[config.mk]
export PLATFORM = ihp-sg13g2
export DESIGN_NAME = rshifter_32_pipe_flat
export DESIGN_NICKNAME = d
export VERILOG_FILES = /design/src/rtl/rshifter_32_pipe_if.sv /design/src/rtl/rshifter_32_pipe.sv /design/src/flat_wrapper.sv
export SDC_FILE = /design/constraint.sdc
export NUM_CORES = 1
export LEC_CHECK = 0
export BUFFER_PORTS_ARGS = -buffer_cell sg13g2_buf_1
export CORE_MARGIN = 20
export CORE_UTILIZATION = 60
export CTS_BUF_LIST = sg13g2_buf_16
export DETAILED_ROUTE_END_ITERATION = 10
export PLACE_DENSITY = 0.85
export SKIP_LAST_GASP = 1
export SYNTH_ARGS = -nofsm -noshare
export SYNTH_HDL_FRONTEND = slang
export SYNTH_SLANG_ARGS = --single-unit
[constraint.sdc]
create_clock -name clk -period 1 [get_ports clk]
set_clock_uncertainty 0.15 [all_clocks]
set_input_delay 0.05 -clock clk [delete_from_list [all_inputs] [get_ports clk]]
set_output_delay 0.05 -clock clk [all_outputs]
set_load 0.005 [all_outputs]
[src/rtl/rshifter_32_pipe_if.sv]
// Streaming interface for the pipelined 32-bit right shifter: an input side
// (operand, shift amount, mode) and an output side (shifted word), each with
// its own valid/ready pair.
interface rshifter_32_pipe_if #(
  parameter int SHFT_LEN = 5
);
  logic                in_valid;
  logic                in_ready;
  logic [31:0]         x;
  logic [SHFT_LEN-1:0] shamt;
  logic                arith;
  logic                out_valid;
  logic                out_ready;
  logic [31:0]         z;

  // Producer/consumer side that talks to the shifter.
  modport master (
    output in_valid, x, shamt, arith, out_ready,
    input  in_ready, out_valid, z
  );

  // The shifter itself.
  modport slave (
    input  in_valid, x, shamt, arith, out_ready,
    output in_ready, out_valid, z
  );
endinterface

[src/rtl/rshifter_32_pipe.sv]
// Pipelined 32-bit right shifter (logical / arithmetic).
// One mux layer per shift-amount bit, each layer followed by a register
// stage. Stage i shifts by 2^i when its shamt bit is set. The fill bit is
// taken from the operand at the input and travels with the word, so it is
// never re-derived from already-shifted data. The whole pipe advances on a
// single global enable; during a stall nothing moves, bubbles included.
module rshifter_32_pipe #(
  parameter int SHFT_LEN = 5
) (
  input  logic             clk,
  input  logic             rst_n,
  rshifter_32_pipe_if.slave io
);

  logic adv_s;

  // Single-bit 2:1 mux cell used to build every layer.
  function automatic logic mux2_1b(input logic sel, input logic d0, input logic d1);
    logic r;
    if (sel) begin
      r = d1;
    end else begin
      r = d0;
    end
    return r;
  endfunction

  // The pipe moves whenever the output register is free or being drained.
  assign adv_s       = ~io.out_valid | io.out_ready;
  assign io.in_ready = adv_s;

  for (genvar i = 0; i < SHFT_LEN; i++) begin : g_stage
    // Remaining shamt bits seen by this stage; bit 0 selects this layer.
    logic [SHFT_LEN-1-i:0] rem_in_s;
    logic [31:0]           d_in_s;
    logic                  fill_in_s;
    logic                  valid_in_s;
    logic [31:0]           layer_s;
    logic [31:0]           data_r;
    logic                  valid_r;

    if (i == 0) begin : g_head
      assign d_in_s     = io.x;
      assign fill_in_s  = io.arith & io.x[31];
      assign valid_in_s = io.in_valid;
      assign rem_in_s   = io.shamt;
    end else begin : g_body
      assign d_in_s     = g_stage[i-1].data_r;
      assign fill_in_s  = g_stage[i-1].g_carry.fill_r;
      assign valid_in_s = g_stage[i-1].valid_r;
      assign rem_in_s   = g_stage[i-1].g_carry.rem_r;
    end

    // Mux layer: shift right by 2^i, bringing in the fill bit at the top.
    for (genvar k = 0; k < 32; k++) begin : g_bit
      if (k + (2 ** i) <= 31) begin : g_in
        assign layer_s[k] = mux2_1b(rem_in_s[0], d_in_s[k], d_in_s[k + (2 ** i)]);
      end else begin : g_fill
        assign layer_s[k] = mux2_1b(rem_in_s[0], d_in_s[k], fill_in_s);
      end
    end

    // Stage word and valid: load the layer output on advance, hold on stall.
    always_ff @(posedge clk or negedge rst_n) begin
      if (!rst_n) begin
        data_r  <= 32'd0;
        valid_r <= 1'b0;
      end else if (adv_s) begin
        data_r  <= layer_s;
        valid_r <= valid_in_s;
      end
    end

    // Every stage but the last also carries the fill bit and unused shamt bits.
    if (i < SHFT_LEN - 1) begin : g_carry
      logic                  fill_r;
      logic [SHFT_LEN-2-i:0] rem_r;

      // Sideband for later layers: fill bit and the shamt bits not yet consumed.
      always_ff @(posedge clk or negedge rst_n) begin
        if (!rst_n) begin
          fill_r <= 1'b0;
          rem_r  <= '0;
        end else if (adv_s) begin
          fill_r <= fill_in_s;
          rem_r  <= rem_in_s[SHFT_LEN-1-i:1];
        end
      end
    end
  end

  assign io.z         = g_stage[SHFT_LEN-1].data_r;
  assign io.out_valid = g_stage[SHFT_LEN-1].valid_r;

endmodule

[src/flat_wrapper.sv]
// flat-port wrapper written by rule: the top's interface ports become plain ports
module rshifter_32_pipe_flat 
#(
  parameter int SHFT_LEN = 5
)
  (clk, rst_n, io_in_valid, io_x, io_shamt, io_arith, io_out_ready, io_in_ready, io_out_valid, io_z);
  rshifter_32_pipe_if #(.SHFT_LEN(SHFT_LEN)) io_i ();
  input  logic clk;
  input  logic rst_n;
  input wire logic [$bits(io_i.in_valid)-1:0] io_in_valid;
  input wire logic [$bits(io_i.x)-1:0] io_x;
  input wire logic [$bits(io_i.shamt)-1:0] io_shamt;
  input wire logic [$bits(io_i.arith)-1:0] io_arith;
  input wire logic [$bits(io_i.out_ready)-1:0] io_out_ready;
  output wire logic [$bits(io_i.in_ready)-1:0] io_in_ready;
  output wire logic [$bits(io_i.out_valid)-1:0] io_out_valid;
  output wire logic [$bits(io_i.z)-1:0] io_z;
  assign io_i.in_valid = io_in_valid;
  assign io_i.x = io_x;
  assign io_i.shamt = io_shamt;
  assign io_i.arith = io_arith;
  assign io_i.out_ready = io_out_ready;
  assign io_in_ready = io_i.in_ready;
  assign io_out_valid = io_i.out_valid;
  assign io_z = io_i.z;
  rshifter_32_pipe #(.SHFT_LEN(SHFT_LEN)) u_core (.clk(clk), .rst_n(rst_n), .io(io_i));
endmodule
==> impl_metrics.tcl, run 1 <==
set metrics [dict create \
    drive_above_1_share 0.390 \
    dp_hpwl_mm 19.5 \
    htreeDepth 5 \
    grt.overflow.total 0 \
    tapCellCount 0 \
    endpoint_kind "register" \
    irDropWorstVdd_mv 23.3 \
    cts_buffers 49 \
    timing.final.max_slew_violations 0 \
    switching_share 0.269 \
    antenna_found_initial 0 \
    initial_core_util 0.622 \
    pwr-share-comb 0.284 \
    grt_usage 0.103 \
    cp.required_ps 1020 \
    wire_per_inst_um 30.9 \
    ys_ff_latch 179 \
    place_congestion 0.506 \
    dp_cells 1062 \
    route.detailed.drc 0 \
    rows 43 \
    multi_input_area_um2 6930 \
    finalSetupViolations 82 \
    cp.arrival_ps 1080 \
    fp.dieH_um 208 \
    clk_pin_slew_worst_paths_ps 20 \
    critPathLaunchType "input pin" \
    synthCells 894 \
    avgSynthCellArea_um2 19.0 \
    drt_pass1_iterations 4 \
    worst_pin_slew_ps 205 \
    syn_nets 936 \
    min_period_over_period 1.06 \
    grt_start_max_net_pins 17 \
    ys_types 19 \
    design.core.area_um2 27200 \
    synth_largest_area_cell "dfrbpq_1" \
    hold_viol_final 0 \
    final_common_cell "dfrbpq_1" \
    max_cap_violations 0 \
    cts_tree "done" \
    antenna_cells 0 \
    seqPwrFrac 0.443 \
    nets 1218 \
    power_density_nw_per_um2 1610 \
    outcome "finished with violations" \
    vias_per_cell 6.57 \
    vias 7796 \
    fmax_mhz 945 \
    slew_headroom 0.918 \
    ios 76 \
    clkPwrFrac 0.273 \
    cts.sinks 179 \
    cts_buffer_depth 3 \
    p_leak_nw 577 \
    die_area_um2 43300 \
    area_growth_pct 33.4 \
    switchingPower_mw 9.78 \
    fin_cells 1187 \
    yosys-top-cells-area "dfrbpq_1 (52%), a21oi_2 (14%), a21oi_1 (8.5%)" \
    syn_area_um2 16900 \
    grt_pass1_vias 7524 \
    yosys.area.top_type_share 0.518 \
    finalCriticalPeriod_ps 1060 \
    yosysSeqAreaShare 0.518 \
    finalWorstSetupSlack_ps -57.7 \
    final_cell_mix "dfrbpq_1 (174), a21oi_2 (160), a21oi_1 (157)" \
    port_buffers 75 \
    seq_area_um2 8780 \
    grt_pass1_wl_mm 51.5 \
    ant_nets 0 \
    fanout_violations 1 \
    drt_first_iter_violations 597 \
    finalSetupTns_ps -1220 \
    wl_mm 36.7 \
    violations "fanout limit, setup timing" \
    insertion_delay_ps 290 \
    cts_root_buffer "buf_16" \
    die_w_um 208 \
    p_int_mw 26.6 \
    crit_fanout 2 \
    hold_class "in -> reg" \
    yosysWarnings 1 \
    final.fill_count 778 \
    criticalPathCategory "in -> reg" \
    rsz0062_at_grt "yes" \
]
[logic make-up after synthesis]
logic type,count (synthesis),share of synthesized area
and+or+nand+nor,300,0.144
muxes,15,0.0161
buffers and inverters,78,0.0997
DFF,179,0.518
AOI/OAI and AO/OA,322,0.223
[stage by stage]
stage	util	area [um2]	hold WS (ps)	power, mW	setup WS, ps
floorplan	-	16900	-2.99	21.8	103
global placement	0.649	17700	80.2	23.1	-21.3
detailed placement	0.650	17700	92.1	23.5	-175
CTS	0.805	21900	9.37	35.0	-80.1
global route	0.830	22600	57.9	37.8	-120
finish	0.830	22600	64.8	36.4	-57.7
[power groups by stage]
stage / sequential (mW) / combinational [mW] / clock [mW]
2_1_floorplan: 15.2 / 6.65 / 0
3_3_place_gp: 15.6 / 7.54 / 0
3_5_place_dp: 15.7 / 7.81 / 0
4_1_cts: 15.9 / 9.23 / 9.88
5_1_grt: 16.4 / 11.2 / 10.3
6_report: 16.1 / 10.4 / 9.92
[per-layer routing]
layer	GRT usage	wire length (um)	vias to the layer above
Metal5	0	0	-
Metal4	0.00901	2640	0
Metal2	0.288	20600	3676
Metal3	0.134	13500	372
Metal1	-	-	3748
[final timing paths]
check	start	to	slack (ps)	cells after the start
hold reg to reg	u_core.g_stage[2].g_carry.rem_r[1]$_DFFE_PN0P_	u_core.g_stage[3].g_carry.rem_r$_DFFE_PN0P_	140	2
setup / recovery	io_x[19]	u_core.g_stage[0].data_r[18]$_DFFE_PN0P_	-60	5
setup reg to reg	u_core.io.out_valid$_DFFE_PN0P_	u_core.io.z[9]$_DFFE_PN0P_	-50	7
hold / removal	io_shamt[0]	u_core.g_stage[0].data_r[28]$_DFFE_PN0P_	60	5
min in group asynchronous	rst_n	u_core.io.z[5]$_DFFE_PN0P_	260	2
max in group asynchronous	rst_n	u_core.g_stage[1].data_r[1]$_DFFE_PN0P_	30	5
[synthesized netlist by cell type]
library cell / instances
dfrbpq_1: 179
a21oi_1: 159
nor2_1: 159
a21oi_2: 158
and2_1: 71
nor2b_1: 62
buf_16: 19
buf_8: 19
buf_2: 15
mux2_1: 15
buf_1: 11
buf_4: 9
o21ai_1: 5
inv_2: 3
nand2_1: 3
inv_1: 2
nand2b_1: 2
nand3_1: 2
nand2b_2: 1
[registers in the layout (all words and copies together), names as in the netlist]
| register | count |
|---|---|
| u_core.io.out_valid | 1 |
| u_core.io.z | 32 |
| u_core.g_stage.valid_r | 4 |
| u_core.g_stage.g_carry.fill_r | 4 |
| u_core.g_stage.data_r | 128 |
| u_core.g_stage.g_carry.rem_r | 10 |
[worst max-delay path, cell delays in order]
cell	delay [ps]
dlygate4sd3_1	370
buf_1	90
a21oi_1	90
dlygate4sd3_1	410
a21oi_2	60
[cell type report]
cell class                      instances  share of cell area
Inverter                                5             0.00177
Clock inverter                         13             0.00313
Timing Repair Buffer                  304               0.202
Multi-Input combinational cell        637               0.306
Sequential cell                       179               0.388
Clock buffer                           49              0.0983
[repair_timing]
action	in CTS	in global routing
endpoints found under the setup margin	145	173
gates resized for setup	187	81
setup buffers	10	3
pin swaps	8	10
hold buffers	50	1
hold endpoints to repair	40	1
Power figures use the tool's default switching activity.
==> run 2, diff against run 1 <==
Settings changed: PLACE_DENSITY 0.85 to default, PLACE_DENSITY_LB_ADDON from default to 0.2.
==> run 2 against run 1 <==
  * The flow still finishes with violations (fanout limit, setup timing)
  * Clock power fell by 0.4%
  * Utilization fell by 0.77 points
  * Combinational power fell by 5%
  * Worst hold slack got worse by 50 ps
  * Worst setup slack got worse by 14 ps
  * Final cell count rose by 0.17%
  * Critical endpoint is now u_core.g_stage[1].data_r[22]$_DFFE_PN0P_
  * Largest power group unchanged
==> impl_metrics.tcl, run 2 (same netlist as run 1, synthesis figures left out) <==
set metrics [dict create \
    critPathLaunchType "register" \
    insertion_delay_ps 280 \
    cp-startpoint "u_core.io.out_valid$_DFFE_PN0P_" \
    crit_fanout 8 \
    worst_pin_slew_ps 229 \
    fanout_violations 1 \
    wl_mm 31.3 \
    final_cell_mix "dfrbpq_1 (177), a21oi_1 (159), a21oi_2 (158)" \
    timing.final.max_slew_violations 0 \
    fp.dieH_um 208 \
    tapCellCount 0 \
    finalCriticalPeriod_ps 1070 \
    finalWorstSetupSlack_ps -71.7 \
    cts_buffers 49 \
    outcome "finished with violations" \
    ant_nets 0 \
    initial_core_util 0.622 \
    route.detailed.drc 0 \
    place_congestion 0.511 \
    nets 1220 \
    top_register "u_core.g_stage.data_r" \
    wire_per_inst_um 26.3 \
    endpoint_kind "register" \
    criticalPathCategory "reg -> reg" \
    rsz0062_at_grt "yes" \
    worstHoldStart "io_out_ready" \
    r2r_start "u_core.io.out_valid$_DFFE_PN0P_" \
    area_growth_pct 32.2 \
    cts_tree "done" \
    hold_class "in -> reg" \
    final_common_cell "dfrbpq_1" \
    place_ws_ps -68.3 \
    violations "fanout limit, setup timing" \
    finalSetupViolations 66 \
    grt_pass1_wl_mm 48.0 \
    cts.sinks 179 \
    min_period_over_period 1.07 \
    drive_above_1_share 0.356 \
    power_density_nw_per_um2 1590 \
    antenna_found_initial 0 \
    dp_hpwl_mm 20.8 \
    grt_start_max_net_pins 17 \
    fin_cells 1189 \
    cts_buffer_depth 3 \
    drt_first_iter_violations 326 \
    die_w_um 208 \
    cts_root_buffer "buf_16" \
    htreeDepth 5 \
    hold_viol_final 0 \
    slew_headroom 0.909 \
    dp_cells 1062 \
    cp.required_ps 1010 \
    fmax_mhz 933 \
    ios 76 \
    vias_per_cell 6.04 \
    irDropWorstVdd_mv 13.2 \
    port_buffers 75 \
    design.core.area_um2 27200 \
    cp.arrival_ps 1080 \
    max_cap_violations 0 \
    clk_pin_slew_worst_paths_ps 20 \
    grt_pass1_vias 7442 \
    largest_reg_flops 128 \
    p_leak_nw 571 \
    die_area_um2 43300 \
    rows 43 \
    vias 7186 \
    final.fill_count 864 \
    grt.overflow.total 0 \
    drt_pass1_iterations 4 \
    grt_usage 0.0939 \
    antenna_cells 0 \
]
run 2: metal layers:
metal | part of all wire | track usage | vias to the layer above | wire length [um]
Metal1 | - | - | 3776 | -
Metal2 | 0.59 | 0.261 | 3271 | 18400
Metal3 | 0.38 | 0.130 | 139 | 11800
Metal4 | 0.036 | 0.000104 | 0 | 1140
Metal5 | 0 | 0 | - | 0
run 2: critical path, stage by stage (launching register included):
cell and delay, ps:
dfrbpq_2 190, nand2b_2 100, buf_8 130, buf_1 90
buf_8 80, buf_16 80, buf_8 70, a21oi_2 50
run 2: worst paths after layout:
path | end | cells after the start | slack, ps
max reg2reg | u_core.g_stage[1].data_r[22]$_DFFE_PN0P_ | 7 | -70
min reg2reg | u_core.io.out_valid$_DFFE_PN0P_ | 1 | 130
min | u_core.g_stage[3].data_r[23]$_DFFE_PN0P_ | 4 | 10
min in group asynchronous | u_core.g_stage[3].g_carry.fill_r$_DFFE_PN0P_ | 3 | 40
max | u_core.g_stage[1].data_r[22]$_DFFE_PN0P_ | 7 | -70
max in group asynchronous | u_core.g_stage[0].data_r[27]$_DFFE_PN0P_ | 5 | 70
run 2: per-stage QoR:
stage / power [mW] / setup TNS (ps) / utilization / instance area (um2) / hold slack [ps]
after floorplan: 21.8 / 0 / - / 16900 / -2.99
after global placement: 23.8 / -101 / 0.664 / 18100 / 87.4
after detailed placement: 24.1 / -1080 / 0.665 / 18100 / 88.3
after CTS: 34.7 / -2620 / 0.793 / 21600 / -7.89
after global routing: 37.1 / -6610 / 0.823 / 22400 / 4.36
final: 35.6 / -1420 / 0.823 / 22400 / 14.6
run 2: what timing repair did:
item,CTS,global route
hold endpoints to repair,45,0
pin swaps,1,9
resized for setup,55,112
setup buffers,4,15
setup endpoints to repair,86,175
gates cloned,0,0
hold buffers,47,0
run 2: area by class of cell:
cell class | count | area [um2] | area share
flip-flops and latches | 179 | 8770 | 0.392
multi-input cells | 637 | 6780 | 0.303
repair buffers | 306 | 4520 | 0.202
clock buffers | 49 | 2220 | 0.0992
clock inverters | 13 | 70.8 | 0.00316
inverters | 5 | 32.7 | 0.00146
run 2: report_power, final:
part / internal (mW) / switching [mW]
Combinational: 5.19 / 4.68
Clock: 7.13 / 2.75
Sequential: 14.2 / 1.69
Total: 26.5 / 9.11
==> run 3, diff against run 2 <==
Settings changed: CTS_BUF_LIST sg13g2_buf_16 to sg13g2_buf_4.
==> run 3 against run 2 <==
  * The flow finishes with violations (hold timing, fanout limit, setup timing)
  * Worst setup slack worse by 9.1 ps
  * Register-to-register slack hardly changed
  * Fmax is 0.84% lower
  * Final cell count is 0.67% higher
  * Sequential share of layout area is 1.7 points higher
  * Global-route usage is 0.40 points lower
  * Via count is 0.38% higher
  * Cell area is 4.1% lower
  * Count of clock-buffer cells in the layout stayed put
  * Clock power is 64% lower
  * Combinational power hardly changed
  * Sequential cell count stayed put
  * Largest power group unchanged
==> impl_metrics.tcl, run 3 (same netlist as run 1, synthesis figures left out) <==
set metrics [dict create \
    top_register "u_core.g_stage.data_r" \
    worst_pin_slew_ps 209 \
    cts_tree "done" \
    finalCriticalPeriod_ps 1080 \
    drive_above_1_share 0.381 \
    antenna_found_initial 0 \
    final_cell_mix "dfrbpq_1 (177), a21oi_1 (159), a21oi_2 (158)" \
    route.detailed.drc 0 \
    violations "hold timing, fanout limit, setup timing" \
    drt_pass1_iterations 4 \
    timing.final.max_slew_violations 0 \
    dp_cells 1062 \
    criticalPathCategory "reg -> reg" \
    wl_mm 29.9 \
    largest_reg_flops 128 \
    wire_per_inst_um 24.9 \
    min_period_over_period 1.08 \
    place_congestion 0.511 \
    slew_headroom 0.916 \
    routedLengthmetal2_mm 17.3 \
    grt_pass1_wl_mm 46.2 \
    antenna_cells 0 \
    rsz0062_at_grt "yes" \
    grt.overflow.total 0 \
    cts.sinks 179 \
    final_common_cell "dfrbpq_1" \
    initial_core_util 0.622 \
    max_cap_violations 0 \
    endpoint_kind "register" \
    vias 7213 \
    cp-startpoint "u_core.io.out_valid$_DFFE_PN0P_" \
    wl_metal4_um 808 \
    fp.dieH_um 208 \
    dr_wl_metal3_mm 11.7 \
    irDropWorstVdd_mv 21.4 \
    cts_buffers 49 \
    placed_cell_area_um2 18100 \
    tapCellCount 0 \
    cp.required_ps 1130 \
    cts_buffer_depth 3 \
    rows 43 \
    drt_first_iter_violations 370 \
    final_area_um2 21500 \
    finalWorstSetupSlack_ps -80.8 \
    hold_viol_final 4 \
    die_w_um 208 \
    ctsHoldBuffers 63 \
    ant_nets 0 \
    grt_pass1_vias 7470 \
    cp.arrival_ps 1210 \
    fanout_violations 1 \
    fin_cells 1197 \
    power_density_nw_per_um2 1380 \
    grt_start_max_net_pins 17 \
    crit_fanout 8 \
    outcome "finished with violations" \
    dp_hpwl_mm 20.8 \
    port_buffers 75 \
    vias_per_cell 6.03 \
    nets 1228 \
    die_area_um2 43300 \
    fmax_mhz 925 \
    holdWs_ps -74.6 \
    hold_class "in -> reg" \
    ios 76 \
    grt_usage 0.0899 \
    design.core.area_um2 27200 \
    critPathLaunchType "register" \
    insertion_delay_ps 400 \
    worstHoldStart "io_out_ready" \
    finalSetupViolations 61 \
    p_leak_nw 594 \
    r2r_start "u_core.io.out_valid$_DFFE_PN0P_" \
    routed.top_layer "Metal5" \
    area_growth_pct 26.8 \
    cts_root_buffer "buf_4" \
    htreeDepth 5 \
    clk_pin_slew_worst_paths_ps 50 \
]
## run 3: worst max-delay path: stages, from the launching register on
cell      delay (ps)
dfrbpq_2         190
nand2b_2          80
buf_8            110
buf_16            90
buf_16            80
buf_16            80
buf_16            70
nor2_2            70
a21oi_2           40
## run 3: layer usage
| metal | track usage | up-vias |
|---|---|---|
| Metal5 | 0 | - |
| Metal4 | 0.000207 | 6 |
| Metal3 | 0.128 | 145 |
| Metal2 | 0.245 | 3280 |
| Metal1 | - | 3782 |
## run 3: final timing paths
check | endpoint | slack (ps) | cells after the start
hold / removal | u_core.g_stage[3].data_r[23]$_DFFE_PN0P_ | -70 | 5
setup reg to reg | u_core.g_stage[0].data_r[21]$_DFFE_PN0P_ | -80 | 8
max in group asynchronous | u_core.io.z[25]$_DFFE_PN0P_ | 70 | 6
hold reg to reg | u_core.io.out_valid$_DFFE_PN0P_ | 140 | 1
setup / recovery | u_core.g_stage[0].data_r[21]$_DFFE_PN0P_ | -80 | 8
min in group asynchronous | u_core.g_stage[1].data_r[31]$_DFFE_PN0P_ | 160 | 2
## run 3: through the flow
stage               utilization  setup slack (ps)  total power [mW]  setup TNS, ps
floorplan                     -               103              21.8              0
global placement          0.664             -23.8              23.8           -101
detailed placement        0.665             -68.3              24.1          -1080
CTS                       0.740              -114              28.1          -8350
global route              0.789              -136              31.1          -8190
finish                    0.789             -80.8              29.6          -1800
## run 3: timing repair
| item | CTS | global route |
|---|---|---|
| cloned | 0 | 0 |
| endpoints found under the hold margin | 76 | 11 |
| pin swaps | 0 | 11 |
| endpoints found under the setup margin | 101 | 186 |
| setup buffers | 4 | 7 |
| gates resized for setup | 46 | 177 |
## run 3: area by class of cell
class / count / area (um2)
Sequential cell: 179 / 8770
Multi-Input combinational cell: 637 / 6880
Fill cell: 943 / 5750
Timing Repair Buffer: 314 / 5020
Clock buffer: 49 / 711
Clock inverter: 13 / 70.8
Inverter: 5 / 32.7
## run 3: power by group
part / internal (mW) / switching (mW)
clock network: 1.83 / 1.77
logic: 5.53 / 4.62
registers: 14.2 / 1.72
